$ cat src/rtl/ads7254_sample_avg.sv
// Offset removal and iSYNC-aligned boxcar averaging of ADS7254 channel A/B sample pairs.
// Emits one signed 16-bit averaged pair per 2^LOG2_N-sample window with a one-cycle strobe.
module ads7254_sample_avg #(
    parameter int unsigned DATA_W   = 12,
    parameter int unsigned LOG2_N   = 3,
    parameter int unsigned OFFSET_A = 2048,
    parameter int unsigned OFFSET_B = 2048
) (
    input  logic              iCLK_100,
    input  logic              iRST,
    input  logic              iSYNC,
    input  logic              ivalid,
    input  logic [DATA_W-1:0] idata_ch_A,
    input  logic [DATA_W-1:0] idata_ch_B,
    output logic [15:0]       odata_ch_A,
    output logic [15:0]       odata_ch_B,
    output logic              ovalid,
    output logic              oerr
);

    localparam int unsigned SW = DATA_W + 1;
    localparam int unsigned AW = SW + LOG2_N;
    localparam int unsigned CW = LOG2_N + 1;
    localparam logic [CW-1:0] CntLast = CW'((1 << LOG2_N) - 1);

    typedef enum logic [0:0] {StWaitSync, StAccum} state_e;

    state_e               state_q, state_d;
    logic                 sync_q;
    logic signed [AW-1:0] acc_a_q, acc_a_d, acc_b_q, acc_b_d;
    logic [CW-1:0]        cnt_q, cnt_d;
    logic [15:0]          odata_a_q, odata_a_d, odata_b_q, odata_b_d;
    logic                 ovalid_q, ovalid_d;
    logic                 oerr_q, oerr_d;

    logic                 sync_rise;
    logic signed [SW-1:0] s_a, s_b;
    logic signed [AW-1:0] s_a_ext, s_b_ext;
    logic signed [AW-1:0] base_a, base_b, sum_a, sum_b;
    logic [CW-1:0]        base_cnt;
    logic signed [SW-1:0] avg_a, avg_b;
    logic signed [15:0]   avg_a_ext, avg_b_ext;
    logic                 take;

    assign sync_rise = iSYNC & ~sync_q;

    assign s_a = $signed({1'b0, idata_ch_A}) - $signed(SW'(OFFSET_A));
    assign s_b = $signed({1'b0, idata_ch_B}) - $signed(SW'(OFFSET_B));
    assign s_a_ext = s_a;
    assign s_b_ext = s_b;

    // A restart discards the running window, so the incoming sample starts from zero.
    assign base_a   = sync_rise ? '0 : acc_a_q;
    assign base_b   = sync_rise ? '0 : acc_b_q;
    assign base_cnt = sync_rise ? '0 : cnt_q;

    assign sum_a = base_a + s_a_ext;
    assign sum_b = base_b + s_b_ext;

    // The window mean always fits in SW bits, so the upper accumulator bits are pure sign.
    assign avg_a     = SW'(sum_a >>> LOG2_N);
    assign avg_b     = SW'(sum_b >>> LOG2_N);
    assign avg_a_ext = avg_a;
    assign avg_b_ext = avg_b;

    always_comb begin
        state_d   = state_q;
        acc_a_d   = acc_a_q;
        acc_b_d   = acc_b_q;
        cnt_d     = cnt_q;
        odata_a_d = odata_a_q;
        odata_b_d = odata_b_q;
        ovalid_d  = 1'b0;
        oerr_d    = oerr_q;
        take      = 1'b0;

        unique case (state_q)
            StWaitSync: take = sync_rise;
            StAccum: begin
                take = 1'b1;
                if (sync_rise && cnt_q != '0) begin
                    oerr_d = 1'b1;
                end
            end
            default: take = 1'b0;
        endcase

        if (sync_rise) begin
            state_d = StAccum;
        end

        if (take) begin
            acc_a_d = base_a;
            acc_b_d = base_b;
            cnt_d   = base_cnt;
            if (ivalid) begin
                if (base_cnt == CntLast) begin
                    odata_a_d = avg_a_ext;
                    odata_b_d = avg_b_ext;
                    ovalid_d  = 1'b1;
                    acc_a_d   = '0;
                    acc_b_d   = '0;
                    cnt_d     = '0;
                end else begin
                    acc_a_d = sum_a;
                    acc_b_d = sum_b;
                    cnt_d   = base_cnt + CW'(1);
                end
            end
        end
    end

    always_ff @(posedge iCLK_100) begin
        if (iRST) begin
            state_q   <= StWaitSync;
            sync_q    <= 1'b0;
            acc_a_q   <= '0;
            acc_b_q   <= '0;
            cnt_q     <= '0;
            odata_a_q <= '0;
            odata_b_q <= '0;
            ovalid_q  <= 1'b0;
            oerr_q    <= 1'b0;
        end else begin
            state_q   <= state_d;
            sync_q    <= iSYNC;
            acc_a_q   <= acc_a_d;
            acc_b_q   <= acc_b_d;
            cnt_q     <= cnt_d;
            odata_a_q <= odata_a_d;
            odata_b_q <= odata_b_d;
            ovalid_q  <= ovalid_d;
            oerr_q    <= oerr_d;
        end
    end

    assign odata_ch_A = odata_a_q;
    assign odata_ch_B = odata_b_q;
    assign ovalid     = ovalid_q;
    assign oerr       = oerr_q;

endmodule

$ cat config.mk
export PLATFORM = asap7
export DESIGN_NAME = ads7254_sample_avg
export DESIGN_NICKNAME = d
export VERILOG_FILES = /design/src/rtl/ads7254_sample_avg.sv
export SDC_FILE = /design/constraint.sdc
export NUM_CORES = 1
export LEC_CHECK = 0
export BUFFER_PORTS_ARGS = -buffer_cell BUFx2_ASAP7_75t_R
export CORE_UTILIZATION = 55
export CORNER = TC
export DETAILED_ROUTE_END_ITERATION = 10
export PLACE_DENSITY = 0.79
export SYNTH_ARGS = -nofsm -noshare
export SYNTH_HDL_FRONTEND = slang
export SYNTH_SLANG_ARGS = --single-unit
$ cat constraint.sdc
# times in ps, capacitances in fF
create_clock -name iCLK_100 -period 510 [get_ports iCLK_100]
set_clock_uncertainty 15 [all_clocks]
set_input_delay 51 -clock iCLK_100 [delete_from_list [all_inputs] [get_ports iCLK_100]]
set_output_delay 51 -clock iCLK_100 [all_outputs]
set_load 5 [all_outputs]
Yosys cells after proc, flatten, opt, wreduce, memory -nomap -nowiden:

Cells that the tools add are included.

* word-level logic and storage cells: 36
* output and inout port bits: 34
* register bits after elaboration: 66

* muxes and demuxes: 11
* reductions and logical operators: 5
* equality and inequality tests: 1
* add/subtract/negate cells: 5
* bitwise logic cells: 5

Operators with widths (count)
* 2-to-1 mux 16 bit: 6
* adder 16 x 13 -> 16 bit: 2
* subtractor 12 x 12 -> 13 bit, second input constant: 2
* 2-to-1 mux 4 bit: 3
* adder 4 x 1 -> 4 bit, second input constant: 1
* == test 4 x 3 -> 1 bit, second input constant: 1
* NOT 1 bit: 4
* nonzero test 4 bit: 1
* AND reduction 3 bit: 1
* OR reduction 3 bit: 1
* case mux 1 bit (2 select lines): 1
* AND reduction 2 bit: 1
* AND 1 bit: 1
* logical AND 1 bit: 1
* 2-to-1 mux 1 bit: 1

Longest topological paths before layout:

Gate-level depths: netlist of run 1.

* depth after elaboration: 6
* mapped depth: 15
* gate-level depth less buffers: 11

Least setup slack after synthesis of run 1:

No wires, ideal clock.

* path kind: register -> register
* start point: register sync_q
* end point: register odata_a_q[9], in the netlist odata_ch_A[9]
* slack: -20.5 ps
* cell stages (with the launch flop): 16
* required time: 489.2 ps
* arrival time: 509.7 ps
* setup time: 5.8 ps
* cells stage by stage: DFFHQNx1 NAND2x1 BUFx2 BUFx2 BUFx2 AND2x2 NAND2x1 FAx1 INVx1 OR3x1 OA21x2 OA211x2 BUFx2 OR4x1 OA211x2 AO22x2

* longest elaborated chain between the ends: 5
* elaborated cells between the ends (all ways): 8
* those cells by class: 1 x add/sub; 1 x eq/ne; 3 x mux; 2 x bitwise; 1 x reduce/logical

RTL lines
* start, declared: line 29 `logic sync_q;`
* start signal, assigned: line 126 `sync_q <= iSYNC;`
* NOT 1 bit *: line 45 `assign sync_rise = iSYNC & ~sync_q;`
* AND 1 bit *: line 45
* branches (longest 3 deep; another with adder 16 x 13 -> 16 bit)
* end signal, assigned: line 130 `odata_a_q <= odata_a_d;`
* end, declared: line 32 `logic [15:0] odata_a_q, odata_a_d, odata_b_q, odata_b_d;`

Every way passes the cells marked *.
A chain may end at the register's enable or synchronous reset.

Final worst setup path of run 1:

Same ends and word-level chain as after synthesis.

==> out/results.tsv, run 1 <==
stage	metric	value	unit
route	DRT antenna net count	0	
route	1st-iter DRT viols	137	
grt	first-pass GRT wire length	2.94	mm
yosys	Seq/Total Area, Yosys	22.4	%
pwr	Comb power frac	34.4	%
clocking	Post-CTS Setup Inserts	0	
yosys	Synth Net Count	764	
clocking	# resized after CTS	0	
floorplanning	Ports	62	
worst_setup_path	Reg2Reg Depth	10	
worst_setup_path	Required @ worst endpoint	553	ps
yosys	syn_area_per_cell	0.117	um^2
final_layout	ant diodes	0	
worst_hold_path	worst hold path depth	3	
place	Placement Setup Slack	69.3	ps
clocking	CTS tree	built	
timing	RSZ-0062 raised after global routing	no	
yosys	cell count after synthesis	734	
timing	Final setup viols	0	
pwr	Static Leak	78.7	nW
timing	setup_tns	0	ps
clocking	root buffer cell	BUFx4	
yosys	Yosys reg bits	66	
route	via count	6705	
floorplanning	total core area	151	um^2
route	DRC Markers	0	
pwr	cell-internal power	0.289	mW
route	Routed wire per std cell	2.16	um
place	Post-DP Area	89.2	um^2
timing	fin crit share	86.1	%
timing	final number of hold-violating endpoints	0	
yosys	Synth Cell Area	85.9	um^2
pwr	VDD IR max	0.00122	V
grt	largest net degree at the start of global routing	51	
worst_hold_path	Worst Hold End	acc_a_q[0]$_SDFFE_PP0P_	
timing	Final WS setup	70.7	ps
timing	Max Slew Vio Count	0	
floorplanning	row cnt	45	
worst_setup_path	WP data arrival	482	ps
clocking	hold buffers post-CTS	0	
flow_run	Max Cap Violations	0	
worst_setup_path	Setup crit start kind	register	
worst_hold_path	type of the tightest min-delay check	in -> reg	
worst_setup_path	reg-to-reg endpoint	odata_ch_A[9]$_SDFFE_PP0P_	
grt	vias in the first global route	6274	
yosys	asr flop ratio synth	0	%
timing	maximum clock rate	2.28	GHz
grt	Total GRT Usage	10.6	%
yosys	library cells used by synthesis	41	
place	final RePlAce weighted congestion	0.559	
timing	slew margin rel.	59.8	%
floorplanning	total die area	210	um^2
clocking	clock-pin slew on the worst setup and hold paths	23	ps
clocking	Max Root-Sink Buffers	2	
final_layout	area delta synth->final	5.75	%
yosys	Ys Warns	1	
pwr	P per Cell Area	4770	nW/um^2
final_layout	fin nets	783	
pwr	Clock Power Share	25.5	%
grt	GR Overflow Total	0	
worst_setup_path	CP max FO	50	
final_layout	design area	90.9	um^2
clocking	H-tree depth	3	
worst_setup_path	register-to-register setup slack	71	ps
worst_setup_path	crit path capture type	register	
floorplanning	Die W	14.5	um
worst_setup_path	Crit Path Category	reg -> reg	
route	Vias/cell	7.91	
final_layout	Non-Filler Instances	848	
pwr	P_sw	0.144	mW
place	placed insts	832	
timing	Worst Tran Pin Value	129	ps
place	hpwl dp	1.35	mm
floorplanning	Initial Util	56.9	%
clocking	Sink Count	66	
floorplanning	Die Ht	14.5	um
pwr	sequential share of power	40.1	%
timing	minimum clock period	439	ps
worst_hold_path	hold_sp	idata_ch_A[0]	
final_layout	layout cell share with drive strength beyond 1	39.4	%
outcome	status	finished clean	
worst_setup_path	start of the worst register-to-register path	sync_q$_SDFF_PP0_	
route	number of detailed-route iterations in the first pass	4	
pwr	Switching Share	33.3	%
clocking	Clock Latency Late Sink	64	ps
route	Routed WL	1.83	mm
clocking	CTS Buf Count	9	
place	IO Port Bufs	61	
yosys	ys flop type	DFFHQNx1	
flip-flops by register name (all words and copies together) (netlist names):
name	count
acc_a_q	16
cnt_q	4
odata_ch_A	13
ovalid	1
state_q	1
oerr	1
acc_b_q	16
odata_ch_B	13
sync_q	1
cell usage after synthesis (2+ instances only):
cell / n / area share, %
XOR2x2: 13 / 2.4
OA31x2: 3 / 0.76
NOR2x1: 34 / 3.5
BUFx6f: 2 / 0.34
OA21x2: 37 / 4.4
INVx1: 88 / 4.5
XNOR2x2: 45 / 8.4
AND2x2: 49 / 5.0
AO31x2: 4 / 1.1
OR5x1: 2 / 0.27
AND4x1: 10 / 1.2
OA211x2: 34 / 4.6
BUFx2: 59 / 5.0
OR2x2: 6 / 0.61
OR4x1: 14 / 1.7
AO32x1: 21 / 2.9
AOI211x1: 7 / 1.4
OA22x2: 4 / 0.68
NAND2x1: 48 / 4.9
AOI21x1: 12 / 1.6
AO21x1: 51 / 5.2
AOI221x1: 2 / 0.48
AO22x1: 5 / 0.76
OAI21x1: 11 / 1.5
AO221x1: 13 / 2.2
FAx1: 2 / 0.48
DFFHQNx1: 66 / 22
OR3x1: 31 / 3.2
OAI22x1: 14 / 2.4
AND3x1: 24 / 2.4
MAJx2: 13 / 2.0
per-stage QoR:
step                hold slack (ps)  utilization [%]  power [mW]
finish                         12.6             60.2       0.434
global route                   10.7             60.2       0.446
CTS                            11.8             60.2       0.433
detailed placement             40.0             59.1       0.328
global placement               38.8             59.1       0.326
floorplan                      36.9                -       0.314
how the worst max path moves through the flow:
stage                            startpoint                          to  slack (ps)  depth (start not counted)
after floorplan           sync_q$_SDFF_PP0_  odata_ch_A[9]$_SDFFE_PP0P_           6                         15
after global placement                iSYNC     acc_b_q[7]$_SDFFE_PP0P_          74                         10
final                     sync_q$_SDFF_PP0_  odata_ch_A[9]$_SDFFE_PP0P_          71                         10
after global routing      sync_q$_SDFF_PP0_  odata_ch_A[9]$_SDFFE_PP0P_          60                         10
after CTS                 sync_q$_SDFF_PP0_  odata_ch_A[9]$_SDFFE_PP0P_          75                         10
after detailed placement              iSYNC  odata_ch_A[9]$_SDFFE_PP0P_          69                         10
cell type report:
cell class              instances  area [um^2]
clock buffers                  15         1.57
clock inverters                 1       0.0729
fillers                       810         60.0
inverters                      88         3.85
multi-input cells             518         58.2
flip-flops and latches         66         19.2
well taps                      90         2.62
repair buffers                 70         5.35
metal layers:
metal | global-route usage (%) | part of all wire (%) | routed length [um] | vias up
M7 | 0 | 0 | 0 | -
M6 | 0 | 0 | 0 | 0
M5 | 2.73 | 2.6 | 48 | 0
M4 | 2.28 | 11 | 198 | 52
M3 | 21.3 | 49 | 894 | 411
M2 | 24.8 | 38 | 692 | 3656
M1 | - | - | - | 2586
power groups by stage:
stage / clock network (mW) / logic, mW / registers, mW
6_report: 0.111 / 0.149 / 0.174
5_1_grt: 0.116 / 0.155 / 0.175
4_1_cts: 0.111 / 0.148 / 0.174
3_5_place_dp: 0 / 0.148 / 0.180
3_3_place_gp: 0 / 0.146 / 0.180
2_1_floorplan: 0 / 0.139 / 0.174
placed cells by master, fill, tap and decap left out, types with 2 or more instances in the layout:
cell type	count
XNOR2x2	45
OA22x2	4
OR3x1	31
MAJx2	13
BUFx3	7
NAND2x1	48
OA31x2	3
BUFx2	64
BUFx4	9
AO32x1	21
OR4x1	14
BUFx6f	2
AND2x2	49
AO22x1	5
INVx1	88
AO31x2	4
AOI211x1	7
AND3x1	24
OAI22x1	14
BUFx4f	2
AO221x1	13
OA211x2	34
OR2x2	6
OAI21x1	11
NOR2x1	34
DFFHQNx1	66
OR5x1	2
FAx1	2
AOI21x1	12
OA21x2	37
AO21x1	51
XOR2x2	13
AND4x1	10
AOI221x1	2
worst max-delay path, cell delays in order (launching register included):
cell	delay (ps)
DFFHQNx1	59
BUFx3	34
NAND2x1	21
BUFx6f	48
AND3x1	38
AO221x1	39
NAND3x1	14
OA211x2	53
OR4x1	39
OA211x2	39
AO22x2	27
cells by family after synthesis:
logic type / after synthesis / share of synthesized area, %
AOI/OAI and AO/OA: 224 / 31.2
xor gates and xnor gates: 59 / 11.0
adders and majority gates: 15 / 2.46
buffers and inverters: 150 / 9.93
DFF: 66 / 22.4
and+or+nand+nor: 220 / 23.0
No activity file was read; power rests on OpenSTA's default activity.
==> run 2, diff against run 1 <==
BUFFER_PORTS_ARGS = -buffer_cell BUFx4_ASAP7_75t_R   (was -buffer_cell BUFx2_ASAP7_75t_R)
CORE_ASPECT_RATIO = 0.75   (was default)
==> out/results.tsv, run 2 (synthesis results as in run 1) <==
stage	metric	value	unit	change
outcome	status	finished clean		
final_layout	biggest regs	acc_a_q (16), acc_b_q (16)		
worst_setup_path	delay-heaviest family, CP	compound AO/OA/AOI/OAI gates		
worst_hold_path	Worst Hold End	sync_q$_SDFF_PP0_		
timing	slew margin rel.	59.3	%	-0.47 points
final_layout	commonest non-fill, non-tap cell in the layout	INVx1		
clocking	H-tree depth	3		unchanged
route	DRC Markers	0		unchanged
final_layout	fin util	61.2	%	+0.99 points
timing	RSZ-0062 raised after global routing	no		
pwr	VDD IR max	0.00158	V	+30%
place	Post-DP Area	90.7	um^2	+1.7%
clocking	root buffer cell	BUFx4		
floorplanning	Ports	62		unchanged
grt	first-pass GRT wire length	2.99	mm	+2.0%
floorplanning	total die area	211	um^2	+0.25%
final_layout	Sequential Area	19.2	um^2	unchanged
worst_setup_path	register-to-register setup slack	90	ps	+19 ps
grt	largest net degree at the start of global routing	51		unchanged
clocking	Post-CTS Setup Inserts	0		unchanged
pwr	Switching Share	32.2	%	-1.1 points
clocking	clock-pin slew on the worst setup and hold paths	22	ps	about the same
timing	setup_tns	0	ps	unchanged
timing	Final setup viols	0		unchanged
floorplanning	Initial Util	56.8	%	-0.13 points
clocking	# resized after CTS	0		unchanged
worst_setup_path	CP bufs+invs	1		-1
worst_setup_path	reg-to-reg endpoint	acc_b_q[15]$_SDFFE_PP0P_		
timing	maximum clock rate	2.38	GHz	+4.6%
final_layout	fin nets	783		unchanged
final_layout	multi-input logic area	58.2	um^2	unchanged
route	via count	6864		+2.4%
clocking	hold buffers post-CTS	0		unchanged
route	Routed wire per std cell	2.25	um	+4.0%
grt	Total GRT Usage	11.0	%	+0.43 points
place	IO Port Bufs	61		unchanged
worst_setup_path	Reg2Reg Depth	9		-1
final_layout	commonest cells after routing, fill and taps aside	88 x INVx1, 70 x BUFx4, 66 x DFFHQNx1		
final_layout	design area	92.6	um^2	+1.9%
floorplanning	Die Ht	12.8	um	-12%
pwr	P per Cell Area	4840	nW/um^2	+1.4%
worst_setup_path	Crit Path Category	reg -> reg		
pwr	P_sw	0.144	mW	about the same
worst_setup_path	slowest CP cell	DFFHQNx1		
route	number of detailed-route iterations in the first pass	4		unchanged
route	Vias/cell	8.21		+3.8%
worst_setup_path	crit path capture type	register		
route	1st-iter DRT viols	183		+34%
pwr	Clock Power Share	27.1	%	+1.6 points
pwr	sequential share of power	38.9	%	-1.2 points
floorplanning	Die W	16.4	um	+13%
worst_setup_path	Top cell by count, worst path	OA211x2		
clocking	Max Root-Sink Buffers	2		unchanged
route	Routed WL	1.88	mm	+2.6%
grt	GR Overflow Total	0		unchanged
worst_setup_path	start of the worst register-to-register path	sync_q$_SDFF_PP0_		
final_layout	layout cell share with drive strength beyond 1	39.4	%	unchanged
worst_hold_path	worst hold path depth	2		-1
worst_hold_path	hold_sp	iSYNC		
place	hpwl dp	1.40	mm	+3.2%
worst_setup_path	WP data arrival	463	ps	-19 ps
worst_hold_path	type of the tightest min-delay check	in -> reg		
worst_setup_path	critical-path cell list	BUFx3, AO21x1, OR3x1, OA211x2, OR4x1, OA211x2, OA221x2, XNOR2x1, AO32x1		
pwr	Static Leak	83.9	nW	+6.6%
pwr	Comb power frac	34.0	%	-0.4 points
floorplanning	row cnt	39		-13%
worst_setup_path	Required @ worst endpoint	554	ps	about the same
clocking	CTS Buf Count	9		unchanged
worst_setup_path	CP max FO	16		-68%
timing	Worst Tran Pin Value	130	ps	+1.51 ps
timing	Max Slew Vio Count	0		unchanged
clocking	Sink Count	66		unchanged
timing	fin crit share	82.3	%	-3.8 points
grt	vias in the first global route	6112		-2.6%
final_layout	area delta synth->final	7.74	%	
worst_setup_path	Setup crit start kind	register		
timing	minimum clock period	420	ps	-19.4 ps
place	final RePlAce weighted congestion	0.569		+1.8%
flow_run	Max Cap Violations	0		unchanged
clocking	Clock Latency Late Sink	64	ps	about the same
timing	final number of hold-violating endpoints	0		unchanged
clocking	CTS tree	built		
final_layout	ant diodes	0		unchanged
final_layout	Filler cells	765		-5.6%
floorplanning	total core area	151	um^2	+0.23%
worst_setup_path	CP max stage delay	65	ps	+6 ps
route	DRT antenna net count	0		unchanged
pwr	cell-internal power	0.303	mW	+4.9%
[run 2: worst reg2reg max path, stage delays in order (launching register included)]
cell      delay (ps)
DFFHQNx1          65
BUFx3             41
AO21x1            39
OR3x1             32
OA211x2           39
OR4x1             39
OA211x2           46
OA221x2           44
XNOR2x1           23
AO32x1            30
[run 2: layout make-up]
cell class                      count  area share (%)
Multi-Input combinational cell    518            62.8
Inverter                           88            4.16
Sequential cell                    66            20.8
Tap cell                           78            2.46
Clock buffer                       16            2.02
Timing Repair Buffer               70            7.76
[run 2: metrics by stage]
stage	setup slack (ps)	power (mW)	std cells	hold WS, ps
global route	85.5	0.460	836	8.84
CTS	96.5	0.447	836	9.35
floorplan	6.20	0.314	734	36.9
detailed placement	82.8	0.330	820	40.7
global placement	86.7	0.328	820	38.9
finish	90.2	0.448	836	11.7
[run 2: how the worst max path moves through the flow]
stage                                  from                    endpoint  slack [ps]  cells past startpoint
after floorplan           sync_q$_SDFF_PP0_  odata_ch_A[9]$_SDFFE_PP0P_           6                     15
after global placement                iSYNC  odata_ch_A[9]$_SDFFE_PP0P_          87                     10
after detailed placement              iSYNC  odata_ch_A[9]$_SDFFE_PP0P_          83                     10
after CTS                 sync_q$_SDFF_PP0_    acc_b_q[15]$_SDFFE_PP0P_          97                      9
after global routing      sync_q$_SDFF_PP0_    acc_b_q[15]$_SDFFE_PP0P_          85                      9
final                     sync_q$_SDFF_PP0_    acc_b_q[15]$_SDFFE_PP0P_          90                      9
[run 2: power groups by stage]
| stage | Sequential, mW | Combinational (mW) | Clock (mW) |
|---|---|---|---|
| floorplan | 0.174 | 0.139 | 0 |
| global placement | 0.180 | 0.148 | 0 |
| detailed placement | 0.180 | 0.150 | 0 |
| CTS | 0.174 | 0.151 | 0.122 |
| global route | 0.175 | 0.158 | 0.127 |
| finish | 0.174 | 0.152 | 0.121 |
[run 2: per-layer routing]
layer	vias to the layer above	global-route usage [%]	wire length [um]
M1	2586	-	-
M5	2	2.46	43
M3	481	19.8	836
M7	-	0	0
M4	46	3.69	257
M6	0	0	2
M2	3749	27.9	741
